===== config.mk =====
export PLATFORM = ihp-sg13g2
export DESIGN_NAME = mul_writeback_ctrl
export DESIGN_NICKNAME = d
export VERILOG_FILES = /design/src/rtl/mul_writeback_pkg.sv /design/src/rtl/mul_writeback_ctrl_watchdog.sv /design/src/rtl/mul_writeback_ctrl.sv
export SDC_FILE = /design/constraint.sdc
export NUM_CORES = 1
export LEC_CHECK = 0
export BUFFER_PORTS_ARGS = -buffer_cell sg13g2_buf_2
export CAP_MARGIN = 20
export CORE_UTILIZATION = 35
export CTS_BUF_LIST = sg13g2_buf_4 sg13g2_buf_8
export CTS_CLUSTER_SIZE = 8
export DETAILED_ROUTE_END_ITERATION = 12
export SKIP_LAST_GASP = 1
export SYNTH_ARGS = -nofsm -noshare
export SYNTH_HDL_FRONTEND = slang
export SYNTH_SLANG_ARGS = --single-unit
export TNS_END_PERCENT = 30

===== constraint.sdc =====
create_clock -name clk -period 3.3 [get_ports clk]
set_clock_uncertainty 0.1 [all_clocks]
set_input_delay 0.165 -clock clk [delete_from_list [all_inputs] [get_ports clk]]
set_output_delay 0.165 -clock clk [all_outputs]
set_load 0.03 [all_outputs]

===== src/rtl/mul_writeback_pkg.sv =====
// Shared processor constants and the multiply-writeback FSM state encoding.
package mul_writeback_pkg;

  localparam int PROC_DATA_W     = 16;
  localparam int PROC_REG_ADDR_W = 3;

  typedef enum logic [2:0] {
    IDLE  = 3'd0,
    START = 3'd1,
    WAIT  = 3'd2,
    WB_LO = 3'd3,
    WB_HI = 3'd4
  } state_t;

endpackage


===== src/rtl/mul_writeback_ctrl_watchdog.sv =====
// Cycle counter guarding the multiplier wait; expired flags the last allowed cycle.
module mul_watchdog #(
  parameter int TIMEOUT = 64
) (
  input  logic clk,
  input  logic reset,
  input  logic clear,
  input  logic enable,
  output logic expired
);

  localparam int CW = (TIMEOUT > 2) ? $clog2(TIMEOUT) : 1;
  localparam logic [CW-1:0] LAST = CW'(TIMEOUT - 1);

  logic [CW-1:0] cnt;

  // Count cycles while enabled; clear has priority so a fresh wait starts at 0.
  always_ff @(posedge clk or posedge reset) begin
    if (reset)       cnt <= '0;
    else if (clear)  cnt <= '0;
    else if (enable) cnt <= cnt + CW'(1);
  end

  assign expired = enable && (cnt == LAST);

endmodule


===== src/rtl/mul_writeback_ctrl.sv =====
// Multiply request controller: starts the multiplier, waits for done (with a
// watchdog) and writes the 32-bit product back as two register-file writes.
module mul_writeback_ctrl
  import mul_writeback_pkg::*;
#(
  parameter int DATA_W     = PROC_DATA_W,
  parameter int REG_ADDR_W = PROC_REG_ADDR_W,
  parameter int TIMEOUT    = 64
) (
  input  logic                  clk,
  input  logic                  reset,
  input  logic                  req_valid,
  output logic                  req_ready,
  input  logic [DATA_W-1:0]     req_x,
  input  logic [DATA_W-1:0]     req_y,
  input  logic [REG_ADDR_W-1:0] req_rd,
  output logic                  mul_start,
  output logic [DATA_W-1:0]     mul_x,
  output logic [DATA_W-1:0]     mul_y,
  input  logic [2*DATA_W-1:0]   mul_product,
  input  logic                  mul_done,
  output logic                  wb_en,
  output logic [REG_ADDR_W-1:0] wb_addr,
  output logic [DATA_W-1:0]     wb_data,
  output logic                  busy,
  output logic                  op_done,
  output logic                  timeout_err
);

  state_t                  state, state_d;
  logic [REG_ADDR_W-1:0]   rd_q, rd_d;
  logic [2*DATA_W-1:0]     prod_q, prod_d;
  logic [DATA_W-1:0]       x_d, y_d, wb_data_d;
  logic [REG_ADDR_W-1:0]   wb_addr_d;
  logic                    mul_start_d, wb_en_d, op_done_d, timeout_err_d, busy_d;
  logic                    wd_clear, wd_en, wd_expired;

  mul_watchdog #(.TIMEOUT(TIMEOUT)) u_watchdog (
    .clk     (clk),
    .reset   (reset),
    .clear   (wd_clear),
    .enable  (wd_en),
    .expired (wd_expired)
  );

  assign req_ready = (state == IDLE);

  // Next state plus next values of every registered output. Outputs are
  // computed for the state being entered so they are valid during that state.
  always_comb begin
    state_d       = state;
    rd_d          = rd_q;
    prod_d        = prod_q;
    x_d           = mul_x;
    y_d           = mul_y;
    wb_addr_d     = wb_addr;
    wb_data_d     = wb_data;
    mul_start_d   = 1'b0;
    wb_en_d       = 1'b0;
    op_done_d     = 1'b0;
    timeout_err_d = 1'b0;
    wd_clear      = 1'b0;
    wd_en         = 1'b0;
    case (state)
      IDLE: begin
        wd_clear = 1'b1;
        if (req_valid) begin
          x_d         = req_x;
          y_d         = req_y;
          rd_d        = req_rd;
          mul_start_d = 1'b1;
          state_d     = START;
        end
      end
      START: begin
        wd_clear = 1'b1;
        state_d  = WAIT;
      end
      WAIT: begin
        wd_en = 1'b1;
        // done beats a coincident watchdog expiry
        if (mul_done) begin
          prod_d    = mul_product;
          wb_en_d   = 1'b1;
          wb_addr_d = rd_q;
          wb_data_d = mul_product[DATA_W-1:0];
          state_d   = WB_LO;
        end else if (wd_expired) begin
          timeout_err_d = 1'b1;
          state_d       = IDLE;
        end
      end
      WB_LO: begin
        wb_en_d   = 1'b1;
        wb_addr_d = rd_q + REG_ADDR_W'(1);
        wb_data_d = prod_q[2*DATA_W-1:DATA_W];
        op_done_d = 1'b1;
        state_d   = WB_HI;
      end
      WB_HI: state_d = IDLE;
      default: state_d = IDLE;
    endcase
    busy_d = (state_d != IDLE);
  end

  // State and registered outputs; reset drops any in-flight writeback.
  always_ff @(posedge clk or posedge reset) begin
    if (reset) begin
      state       <= IDLE;
      rd_q        <= '0;
      prod_q      <= '0;
      mul_x       <= '0;
      mul_y       <= '0;
      wb_addr     <= '0;
      wb_data     <= '0;
      mul_start   <= 1'b0;
      wb_en       <= 1'b0;
      op_done     <= 1'b0;
      timeout_err <= 1'b0;
      busy        <= 1'b0;
    end else begin
      state       <= state_d;
      rd_q        <= rd_d;
      prod_q      <= prod_d;
      mul_x       <= x_d;
      mul_y       <= y_d;
      wb_addr     <= wb_addr_d;
      wb_data     <= wb_data_d;
      mul_start   <= mul_start_d;
      wb_en       <= wb_en_d;
      op_done     <= op_done_d;
      timeout_err <= timeout_err_d;
      busy        <= busy_d;
    end
  end

endmodule


After elaboration in Yosys (flattened, before gate mapping)
Index checks and enable logic that the tools add are counted.
{"block": "classes", "n_addsub": 2, "n_eq_ne": 5, "mux": 20, "n_reduce_logical": 9}
{"operator": "16-bit one-hot mux with 2 select lines", "n": 1}
{"operator": "16-bit two-way mux", "n": 1}
{"operator": "3-bit two-way mux", "n": 4}
{"operator": "6-bit two-way mux", "n": 2}
{"operator": "3-bit one-hot mux with 4 select lines", "n": 1}
{"operator": "1-bit two-way mux", "n": 9}
{"operator": "6-bit by 1-bit adder with 6-bit output (second input constant)", "n": 1}
{"operator": "3-bit by 2-bit == test with 1-bit output (second input constant)", "n": 2}
{"operator": "6-bit == test (second input constant)", "n": 1}
{"operator": "3-bit one-hot mux with 2 select lines", "n": 1}
{"operator": "2-bit AND reduction", "n": 3}
{"operator": "2-bit nonzero test", "n": 2}
{"operator": "3-bit by 1-bit adder with 3-bit output (second input constant)", "n": 1}
{"operator": "3-bit by 1-bit == test with 1-bit output (second input constant)", "n": 1}
{"operator": "3-bit logical NOT", "n": 1}
{"operator": "3-bit nonzero test", "n": 1}
{"operator": "2-bit != test (second input constant)", "n": 1}
{"operator": "1-bit one-hot mux with 2 select lines", "n": 1}
{"operator": "2-bit OR reduction", "n": 1}
{"operator": "1-bit logical AND", "n": 1}
{"block": "word_totals", "ff_bits": 100, "in_bits": 71, "output_inout_bits": 57, "word_cells": 49}

Depth between registers and ports, before layout
Gate-level depths: netlist (run 1).
{"block": "logic_depth", "word_depth": 7, "mapped_depth": 6, "depth_no_buf": 4}

Hierarchy
A second synthesis (run 1) with hierarchy kept.
{"block": "unflattened", "hier_cells": 236, "hier_area_um2": 6482.9}
{"module": "mul_writeback_ctrl", "instances": 1, "cells_each": 208, "area_per_inst_um2": 5967.6, "seq_area_each_um2": 3772.1}
{"module": "mul_watchdog", "instances": 1, "cells_each": 28, "area_per_inst_um2": 515.3, "seq_area_each_um2": 293.9}

Worst setup path before layout (run 1)
No wires, ideal clock.
{"block": "synth_timing", "path_kind": "flip-flop to flip-flop", "from": "register op_done (netlist name)", "to": "register wb_data[0]", "setup_time_ns": 0.122, "arrival_time_ns": 0.950, "t_required_ns": 3.078, "path_slack_ns": 2.128, "stages_incl_launch_ff": 7, "n_path_buf": 2, "synth_period_minus_slack_ns": 1.172, "path_cell_list": "dfrbpq_1 > nor2_1 > and3_1 > buf_8 > buf_8 > mux2_1 > mux2_1"}
{"item": "end signal: assignment", "line_no": "mul_writeback_ctrl.sv:128", "rtl": "wb_data <= wb_data_d;"}
{"item": "end: declaration", "line_no": "mul_writeback_ctrl.sv:24", "rtl": "output logic [DATA_W-1:0] wb_data,"}

==> impl_metrics.env, run 1 <==
export IMPL_outcome="finished with violations"
export IMPL_violations="fanout limit"
export IMPL_layout_common_cells="buf_2, mux2_1, dfrbpq_1"
export IMPL_cts_tree="built"
export IMPL_die_h_um=171
export IMPL_slew_violations=0
export IMPL_worst_slew_pin_slew_ps=289
export IMPL_synth_seq_cells=83
export IMPL_numCtsBuffers=17
export IMPL_timing_fmax_mhz=546
export IMPL_clock_latency_ps=330
export IMPL_synth_fp_nets=317
export IMPL_min_path_type="input pin to register"
export IMPL_portBuffers=127
export IMPL_crit_path_start_kind="register"
export IMPL_place_congestion=0.556
export IMPL_coreArea_um2=17900
export IMPL_drcViolationCount=0
export IMPL_layout_nets=540
export IMPL_power_mw=4.22
export IMPL_die_w_um=171
export IMPL_p_leak_nw=630
export IMPL_first_iter_violations=106
export IMPL_hold_viol_final=0
export IMPL_clkTransAtPathRegs_ps=40
export IMPL_drv_cap=0
export IMPL_drv_fanout=1
export IMPL_cp_data_arrival_time_ps=1950
export IMPL_dpl_instance_area_um2=7550
export IMPL_synth_avg_cell_area_um2=26.3
export IMPL_cts_buffer_depth=2
export IMPL_ys_types=24
export IMPL_postCtsSetupRepairBufs=0
export IMPL_power_density_nw_per_um2=467
export IMPL_well_tap_count=0
export IMPL_ctsResizeCount=0
export IMPL_num_vias=2598
export IMPL_fin_crit_ps=1830
export IMPL_drt_wl_total_mm=13.5
export IMPL_dp_slack_ps=1460
export IMPL_clock_sinks=83
export IMPL_crit_fanout=8
export IMPL_yosysWarningCount=1
export IMPL_critPathRequiredTime_ps=3420
export IMPL_grt_pass1_vias=2755
export IMPL_grt_total_usage_pct=6.29
export IMPL_synthCells=246
export IMPL_overflow=0
export IMPL_diodes=0
export IMPL_finalSetupViolCount=0
export IMPL_root_buffer="buf_4"
export IMPL_viasPerCell=5.41
export IMPL_post_route_period_util_pct=55.5
export IMPL_grt_max_degree=17
export IMPL_syn_to_final_growth_pct=39.6
export IMPL_crit_type="register to register"
export IMPL_drtPass1Iterations=4
export IMPL_drive_gt1_share_pct=31.0
export IMPL_rows=35
export IMPL_antenna_found_initial=0
export IMPL_grt_first_pass_wirelength_mm=20.1
export IMPL_setup_ws_ps=1470
export IMPL_io_pins=128
export IMPL_yosys_top_cells_area="dfrbpq_1, mux2_1, buf_8"
export IMPL_dieArea_um2=29300
export IMPL_final_common_cell="buf_2"
export IMPL_whs_ps=24.3
export IMPL_peakVddDrop_uv=3310
export IMPL_antenna_left=0
export IMPL_crit_path_end_kind="register"
export IMPL_synth_top_area_share_pct=62.8
export IMPL_synth_top_area_cell="dfrbpq_1"
export IMPL_synthesis_area_um2=6480
export IMPL_post_drt_wl_per_cell_um=28.1
export IMPL_relSlewSlack_pct=88.5
export IMPL_finalSetupTns_ps=0
export IMPL_rsz0062_at_grt="false"
export IMPL_place_hpwl_mm=9.76
export IMPL_yosysSeqAreaShare_pct=62.8
export IMPL_start_util_pct=36.2
export IMPL_cts_htree_levels=4
export IMPL_design_area_um2=9040
## metal layers
layer   global-route usage, %  routed length, um
Metal4                      0                181
Metal2                   16.8               7920
Metal3                   9.18               5410
Metal5                      0                  0
## final cells by class
type                    count  area [um2]
inverters                   7        38.1
repair buffers            217        2380
fillers                   974        8870
clock buffers              17         392
multi-input cells         143        2100
flip-flops and latches     83        4070
clock inverters            13        70.8
## flip-flops by register name (all words and copies together) (netlist names)
signal,count
wb_data,16
timeout_err,1
busy,1
state,2
mul_x,16
wb_en,1
prod_q,16
rd_q,3
op_done,1
mul_y,16
mul_start,1
u_watchdog.cnt,6
wb_addr,3
## final timing paths
kind	startpoint	to	slack [ps]	cells past startpoint
max	op_done	wb_data[6]	1470	7
max reg2reg	op_done	wb_data[6]	1470	7
min	mul_product[13]	wb_data[13]	20	3
min in group asynchronous	reset	mul_x[1]	410	3
max in group asynchronous	reset	prod_q[29]	1750	7
min reg2reg	u_watchdog.cnt[5]	u_watchdog.cnt[5]	200	1
## synth_stat cells
library cell,n
dfrbpq_1,83
buf_8,7
or3_2,2
nor3_1,5
nand2b_1,4
nand3b_1,3
buf_4,4
inv_1,7
o21ai_1,12
nand2_1,7
and2_1,4
nor2b_1,3
mux2_1,85
and3_1,1
nand2_2,1
buf_2,1
or2_1,3
nor2b_2,1
nor2_1,5
a21oi_1,2
a22oi_1,2
buf_16,1
xnor2_1,2
a21o_1,1
## power breakdown
| part | internal, mW | total, mW | switching [mW] |
|---|---|---|---|
| clock network | 0.377 | 0.646 | 0.268 |
| logic | 0.697 | 1.39 | 0.694 |
| registers | 2.02 | 2.19 | 0.167 |
| total | 3.09 | 4.22 | 1.13 |
## critical path, cell delays in order (launching register included)
cell and delay (ps):
dfrbpq_1 210, nor2_1 110, and3_1 280, buf_1 190, buf_1 210, buf_1 270, mux2_1 230, mux2_1 110
## repair_timing
item	in CTS	in global routing
hold buffers	57	6
setup endpoints to repair	0	0
endpoints found under the hold margin	58	8
## cells by family (layout without fill, tap and decap cells)
family,after synthesis,after routing,share of synthesized area (%)
buf+inv,20,254,4.87
xor+xnor,2,2,0.448
compound gates,17,17,2.49
mux,85,85,23.8
flops,83,83,62.8
simple gates,39,39,5.60
## per-stage QoR
| step | instances | utilization (%) |
|---|---|---|
| 2_1_floorplan | 246 | - |
| 3_3_place_gp | 387 | 42.2 |
| 3_5_place_dp | 387 | 42.2 |
| 4_1_cts | 474 | 49.9 |
| 5_1_grt | 480 | 50.5 |
| 6_report | 480 | 50.5 |
No activity file was read; power rests on OpenSTA's default activity.
==> run 2, diff against run 1 <==
==> constraint.sdc (replaced) <==
create_clock -name clk -period 1.77 [get_ports clk]
set_clock_uncertainty 0.1 [all_clocks]
set_input_delay 0.0885 -clock clk [delete_from_list [all_inputs] [get_ports clk]]
set_output_delay 0.0885 -clock clk [all_outputs]
set_load 0.03 [all_outputs]
==> impl_metrics.env, run 2 (synthesized netlist as in run 1, its figures left out) <==
export IMPL_crit_path_start_kind="register"
export IMPL_grt_pass1_vias=2876
export IMPL_coreArea_um2=17900
export IMPL_timing_rr_start="state[1]"
export IMPL_post_route_period_util_pct=80.9
export IMPL_worstReg2RegEnd="wb_data[4]"
export IMPL_portBuffers=127
export IMPL_first_iter_violations=146
export IMPL_cts_buffer_depth=2
export IMPL_min_path_type="input pin to register"
export IMPL_hold_path_end="busy"
export IMPL_cts_tree="built"
export IMPL_place_hpwl_mm=10.0
export IMPL_drcViolationCount=0
export IMPL_r2r_cells=5
export IMPL_viasPerCell=5.29
export IMPL_overflow=0
export IMPL_critPathRequiredTime_ps=1880
export IMPL_hold_path_startpoint="req_valid"
export IMPL_r2r_slack_ps=340
export IMPL_hold_viol_final=0
export IMPL_relSlewSlack_pct=87.7
export IMPL_clock_latency_ps=330
export IMPL_pwr_share_seq_pct=52.0
export IMPL_metal3_length_mm=5.41
export IMPL_finalSetupViolCount=0
export IMPL_power_switching_mw=2.09
export IMPL_io_pins=128
export IMPL_clkTransAtPathRegs_ps=40
export IMPL_combinationalPowerShare_pct=32.8
export IMPL_crit_fanout=8
export IMPL_rsz0062_at_grt="false"
export IMPL_metal2Wirelength_mm=8.14
export IMPL_syn_to_final_growth_pct=41.5
export IMPL_crit_type="register to register"
export IMPL_place_congestion=0.556
export IMPL_nFillCells=949
export IMPL_rows=35
export IMPL_num_vias=2585
export IMPL_grt_max_degree=17
export IMPL_power_mw=7.87
export IMPL_diodes=0
export IMPL_worst_slew_pin_slew_ps=309
export IMPL_cts_htree_levels=4
export IMPL_grt_first_pass_wirelength_mm=20.6
export IMPL_start_util_pct=36.2
export IMPL_well_tap_count=0
export IMPL_clock_sinks=83
export IMPL_crit_path_end_kind="register"
export IMPL_violations="fanout limit"
export IMPL_outcome="finished with violations"
export IMPL_layout_nets=549
export IMPL_slew_violations=0
export IMPL_final_common_cell="buf_2"
export IMPL_peakVddDrop_uv=8160
export IMPL_numCtsBuffers=17
export IMPL_drv_cap=0
export IMPL_die_w_um=171
export IMPL_switching_share_pct=26.6
export IMPL_wl_metal4_um=94
export IMPL_p_leak_nw=630
export IMPL_whs_ps=21.3
export IMPL_drv_fanout=1
export IMPL_dpl_cell_count=390
export IMPL_root_buffer="buf_4"
export IMPL_die_h_um=171
export IMPL_hold_path_depth=4
export IMPL_ctsResizeCount=0
export IMPL_cp_data_arrival_time_ps=1540
export IMPL_drt_wl_total_mm=13.7
export IMPL_final_core_util_pct=51.2
export IMPL_dpl_instance_area_um2=7580
export IMPL_timing_fmax_mhz=698
export IMPL_layout_common_cells="buf_2, mux2_1, dfrbpq_1"
export IMPL_design_area_um2=9160
export IMPL_setup_ws_ps=337
export IMPL_drive_gt1_share_pct=30.9
export IMPL_grt_total_usage_pct=6.43
export IMPL_clkPwrFrac_pct=15.1
export IMPL_intPower_mw=5.78
export IMPL_dieArea_um2=29300
export IMPL_dp_slack_ps=344
export IMPL_final_cells=489
export IMPL_power_density_nw_per_um2=859
export IMPL_post_drt_wl_per_cell_um=27.9
export IMPL_finalSetupTns_ps=0
export IMPL_fin_crit_ps=1430
export IMPL_antenna_found_initial=0
export IMPL_antenna_left=0
export IMPL_drtPass1Iterations=4
==> run 2: what timing repair did <==
action	4_1_cts	5_1_grt
setup buffers	0	0
hold buffers	69	0
hold endpoints to repair	74	0
==> run 2: power groups by stage <==
stage	Combinational (mW)	Clock, mW	Sequential [mW]
4_1_cts	2.61	1.22	4.10
3_3_place_gp	2.48	0	4.11
3_5_place_dp	2.51	0	4.12
5_1_grt	2.77	1.31	4.19
2_1_floorplan	1.34	0	4.60
6_report	2.58	1.19	4.09
==> run 2: critical path: stages, from the launching register on <==
cell and delay (ps):
dfrbpq_1 250, buf_1 140, nor2b_2 200, nand2_2 210, buf_1 230, mux2_1 180
==> run 2: worst max-delay path by stage <==
| stage | startpoint | to | slack (ps) | cells after the start |
|---|---|---|---|---|
| after floorplan | op_done | wb_data[0] | 600 | 6 |
| after global placement | state[1] | wb_data[4] | 410 | 5 |
| after detailed placement | state[1] | wb_data[4] | 340 | 5 |
| after CTS | state[1] | wb_data[4] | 350 | 5 |
| after global routing | state[1] | wb_data[8] | 240 | 5 |
| final | state[1] | wb_data[4] | 340 | 5 |
==> run 2: per-layer routing <==
metal   GRT usage, %  vias to the layer above  share of wire [%]
Metal4        0.0934                        0               0.69
Metal2          17.3                     1165                 60
Metal3          9.22                       14                 40
Metal1             -                     1406                  -
Metal5             0                        -                  0
==> run 2: area by class of cell <==
type	count	area (um2)	area share [%]
Sequential cell	83	4070	44.4
Timing Repair Buffer	226	2500	27.3
Multi-Input combinational cell	143	2100	22.9
Clock buffer	17	392	4.28
Clock inverter	13	70.8	0.772
Inverter	7	39.9	0.436
==> run 3, diff against run 2 <==
==> constraint.sdc (replaced) <==
create_clock -name clk -period 1.5 [get_ports clk]
set_clock_uncertainty 0.1 [all_clocks]
set_input_delay 0.075 -clock clk [delete_from_list [all_inputs] [get_ports clk]]
set_output_delay 0.075 -clock clk [all_outputs]
set_load 0.03 [all_outputs]
==> impl_metrics.env, run 3 (synthesized netlist as in run 1, its figures left out) <==
export IMPL_drtPass1Iterations=4
export IMPL_slew_violations=0
export IMPL_power_switching_mw=2.46
export IMPL_cts_buffer_depth=2
export IMPL_first_iter_violations=140
export IMPL_finalSetupViolCount=0
export IMPL_drive_gt1_share_pct=31.9
export IMPL_clock_latency_ps=330
export IMPL_combinationalPowerShare_pct=32.9
export IMPL_fin_crit_ps=1300
export IMPL_final_core_util_pct=51.4
export IMPL_layout_nets=552
export IMPL_place_hpwl_mm=9.72
export IMPL_peakVddDrop_uv=9890
export IMPL_critPathRequiredTime_ps=1620
export IMPL_drt_wl_total_mm=13.4
export IMPL_place_congestion=0.555
export IMPL_diodes=0
export IMPL_numCtsBuffers=17
export IMPL_timing_fmax_mhz=768
export IMPL_hold_viol_final=0
export IMPL_nFillCells=955
export IMPL_crit_type="register to register"
export IMPL_ctsResizeCount=0
export IMPL_rows=35
export IMPL_outcome="finished with violations"
export IMPL_clkPwrFrac_pct=15.2
export IMPL_die_w_um=171
export IMPL_postCtsSetupRepairBufs=0
export IMPL_post_drt_wl_per_cell_um=27.3
export IMPL_violations="fanout limit"
export IMPL_die_h_um=171
export IMPL_cp_data_arrival_time_ps=1420
export IMPL_crit_path_end_kind="register"
export IMPL_drv_cap=0
export IMPL_clkTransAtPathRegs_ps=40
export IMPL_antenna_left=0
export IMPL_cts_htree_levels=4
export IMPL_start_util_pct=36.2
export IMPL_viasPerCell=5.28
export IMPL_finalSetupTns_ps=0
export IMPL_grt_first_pass_wirelength_mm=20.2
export IMPL_worst_slew_pin_slew_ps=226
export IMPL_grt_total_usage_pct=6.24
export IMPL_drv_fanout=1
export IMPL_coreArea_um2=17900
export IMPL_io_pins=128
export IMPL_grt_pass1_vias=2873
export IMPL_overflow=0
export IMPL_pwr_share_seq_pct=51.9
export IMPL_root_buffer="buf_4"
export IMPL_power_density_nw_per_um2=1010
export IMPL_switching_share_pct=26.5
export IMPL_rsz0062_at_grt="false"
export IMPL_crit_fanout=7
export IMPL_min_path_type="input pin to register"
export IMPL_post_route_period_util_pct=86.8
export IMPL_drcViolationCount=0
export IMPL_num_vias=2600
export IMPL_layout_common_cells="buf_2, mux2_1, dfrbpq_1"
export IMPL_relSlewSlack_pct=91.0
export IMPL_antenna_found_initial=0
export IMPL_well_tap_count=0
export IMPL_portBuffers=127
export IMPL_cts_hold_buf=70
export IMPL_grt_max_degree=17
export IMPL_syn_to_final_growth_pct=42.2
export IMPL_clock_sinks=83
export IMPL_crit_path_start_kind="register"
export IMPL_p_leak_nw=629
export IMPL_dieArea_um2=29300
export IMPL_final_common_cell="buf_2"
export IMPL_cts_tree="built"
export IMPL_intPower_mw=6.84
==> run 3: layout make-up <==
type | count | area [um2] | share of cell area (%)
clock inverter | 13 | 70.8 | 0.768
inverter | 7 | 39.9 | 0.433
multi-input combinational | 143 | 2100 | 22.7
sequential | 83 | 4070 | 44.1
clock buffer | 17 | 392 | 4.25
timing repair buffer | 229 | 2550 | 27.7
==> run 3: worst max-delay path: stages, from the launching register on <==
cell and delay (ps):
dfrbpq_1 230, nor2_1 100, and3_1 210, buf_1 220
mux2_1 220, mux2_1 110
==> run 3: per-layer routing <==
metal	routed length, um	up-vias	track usage [%]
Metal3	5460	24	9.28
Metal5	0	-	0
Metal4	106	0	0
Metal1	-	1406	-
Metal2	7870	1170	16.5
==> run 3: final timing paths <==
| check | from | cells after the start | slack, ps | to |
|---|---|---|---|---|
| setup / recovery | op_done | 5 | 200 | wb_data[12] |
| setup reg to reg | op_done | 5 | 200 | wb_data[12] |
| min in group asynchronous | reset | 3 | 300 | prod_q[21] |
| hold reg to reg | u_watchdog.cnt[5] | 1 | 210 | u_watchdog.cnt[5] |
| max in group asynchronous | reset | 5 | 510 | rd_q[1] |
| hold / removal | req_x[7] | 3 | 200 | mul_x[7] |
==> run 3: through the flow <==
stage | hold WS, ps | power, mW | instances | setup WS (ps) | cell area, um2
2_1_floorplan | 33.7 | 7.01 | 246 | 328 | 6480
3_3_place_gp | 165 | 7.78 | 392 | 239 | 7610
3_5_place_dp | 167 | 7.83 | 392 | 177 | 7610
4_1_cts | 176 | 9.39 | 492 | 174 | 9210
5_1_grt | 160 | 9.74 | 492 | 92.4 | 9210
6_report | 197 | 9.30 | 492 | 198 | 9210
==> run 3: power groups by stage <==
stage | combinational, mW | sequential, mW | clock, mW
after floorplan | 1.59 | 5.43 | 0
after global placement | 2.93 | 4.85 | 0
after detailed placement | 2.97 | 4.86 | 0
after CTS | 3.08 | 4.84 | 1.47
after global routing | 3.27 | 4.92 | 1.55
final | 3.06 | 4.83 | 1.41
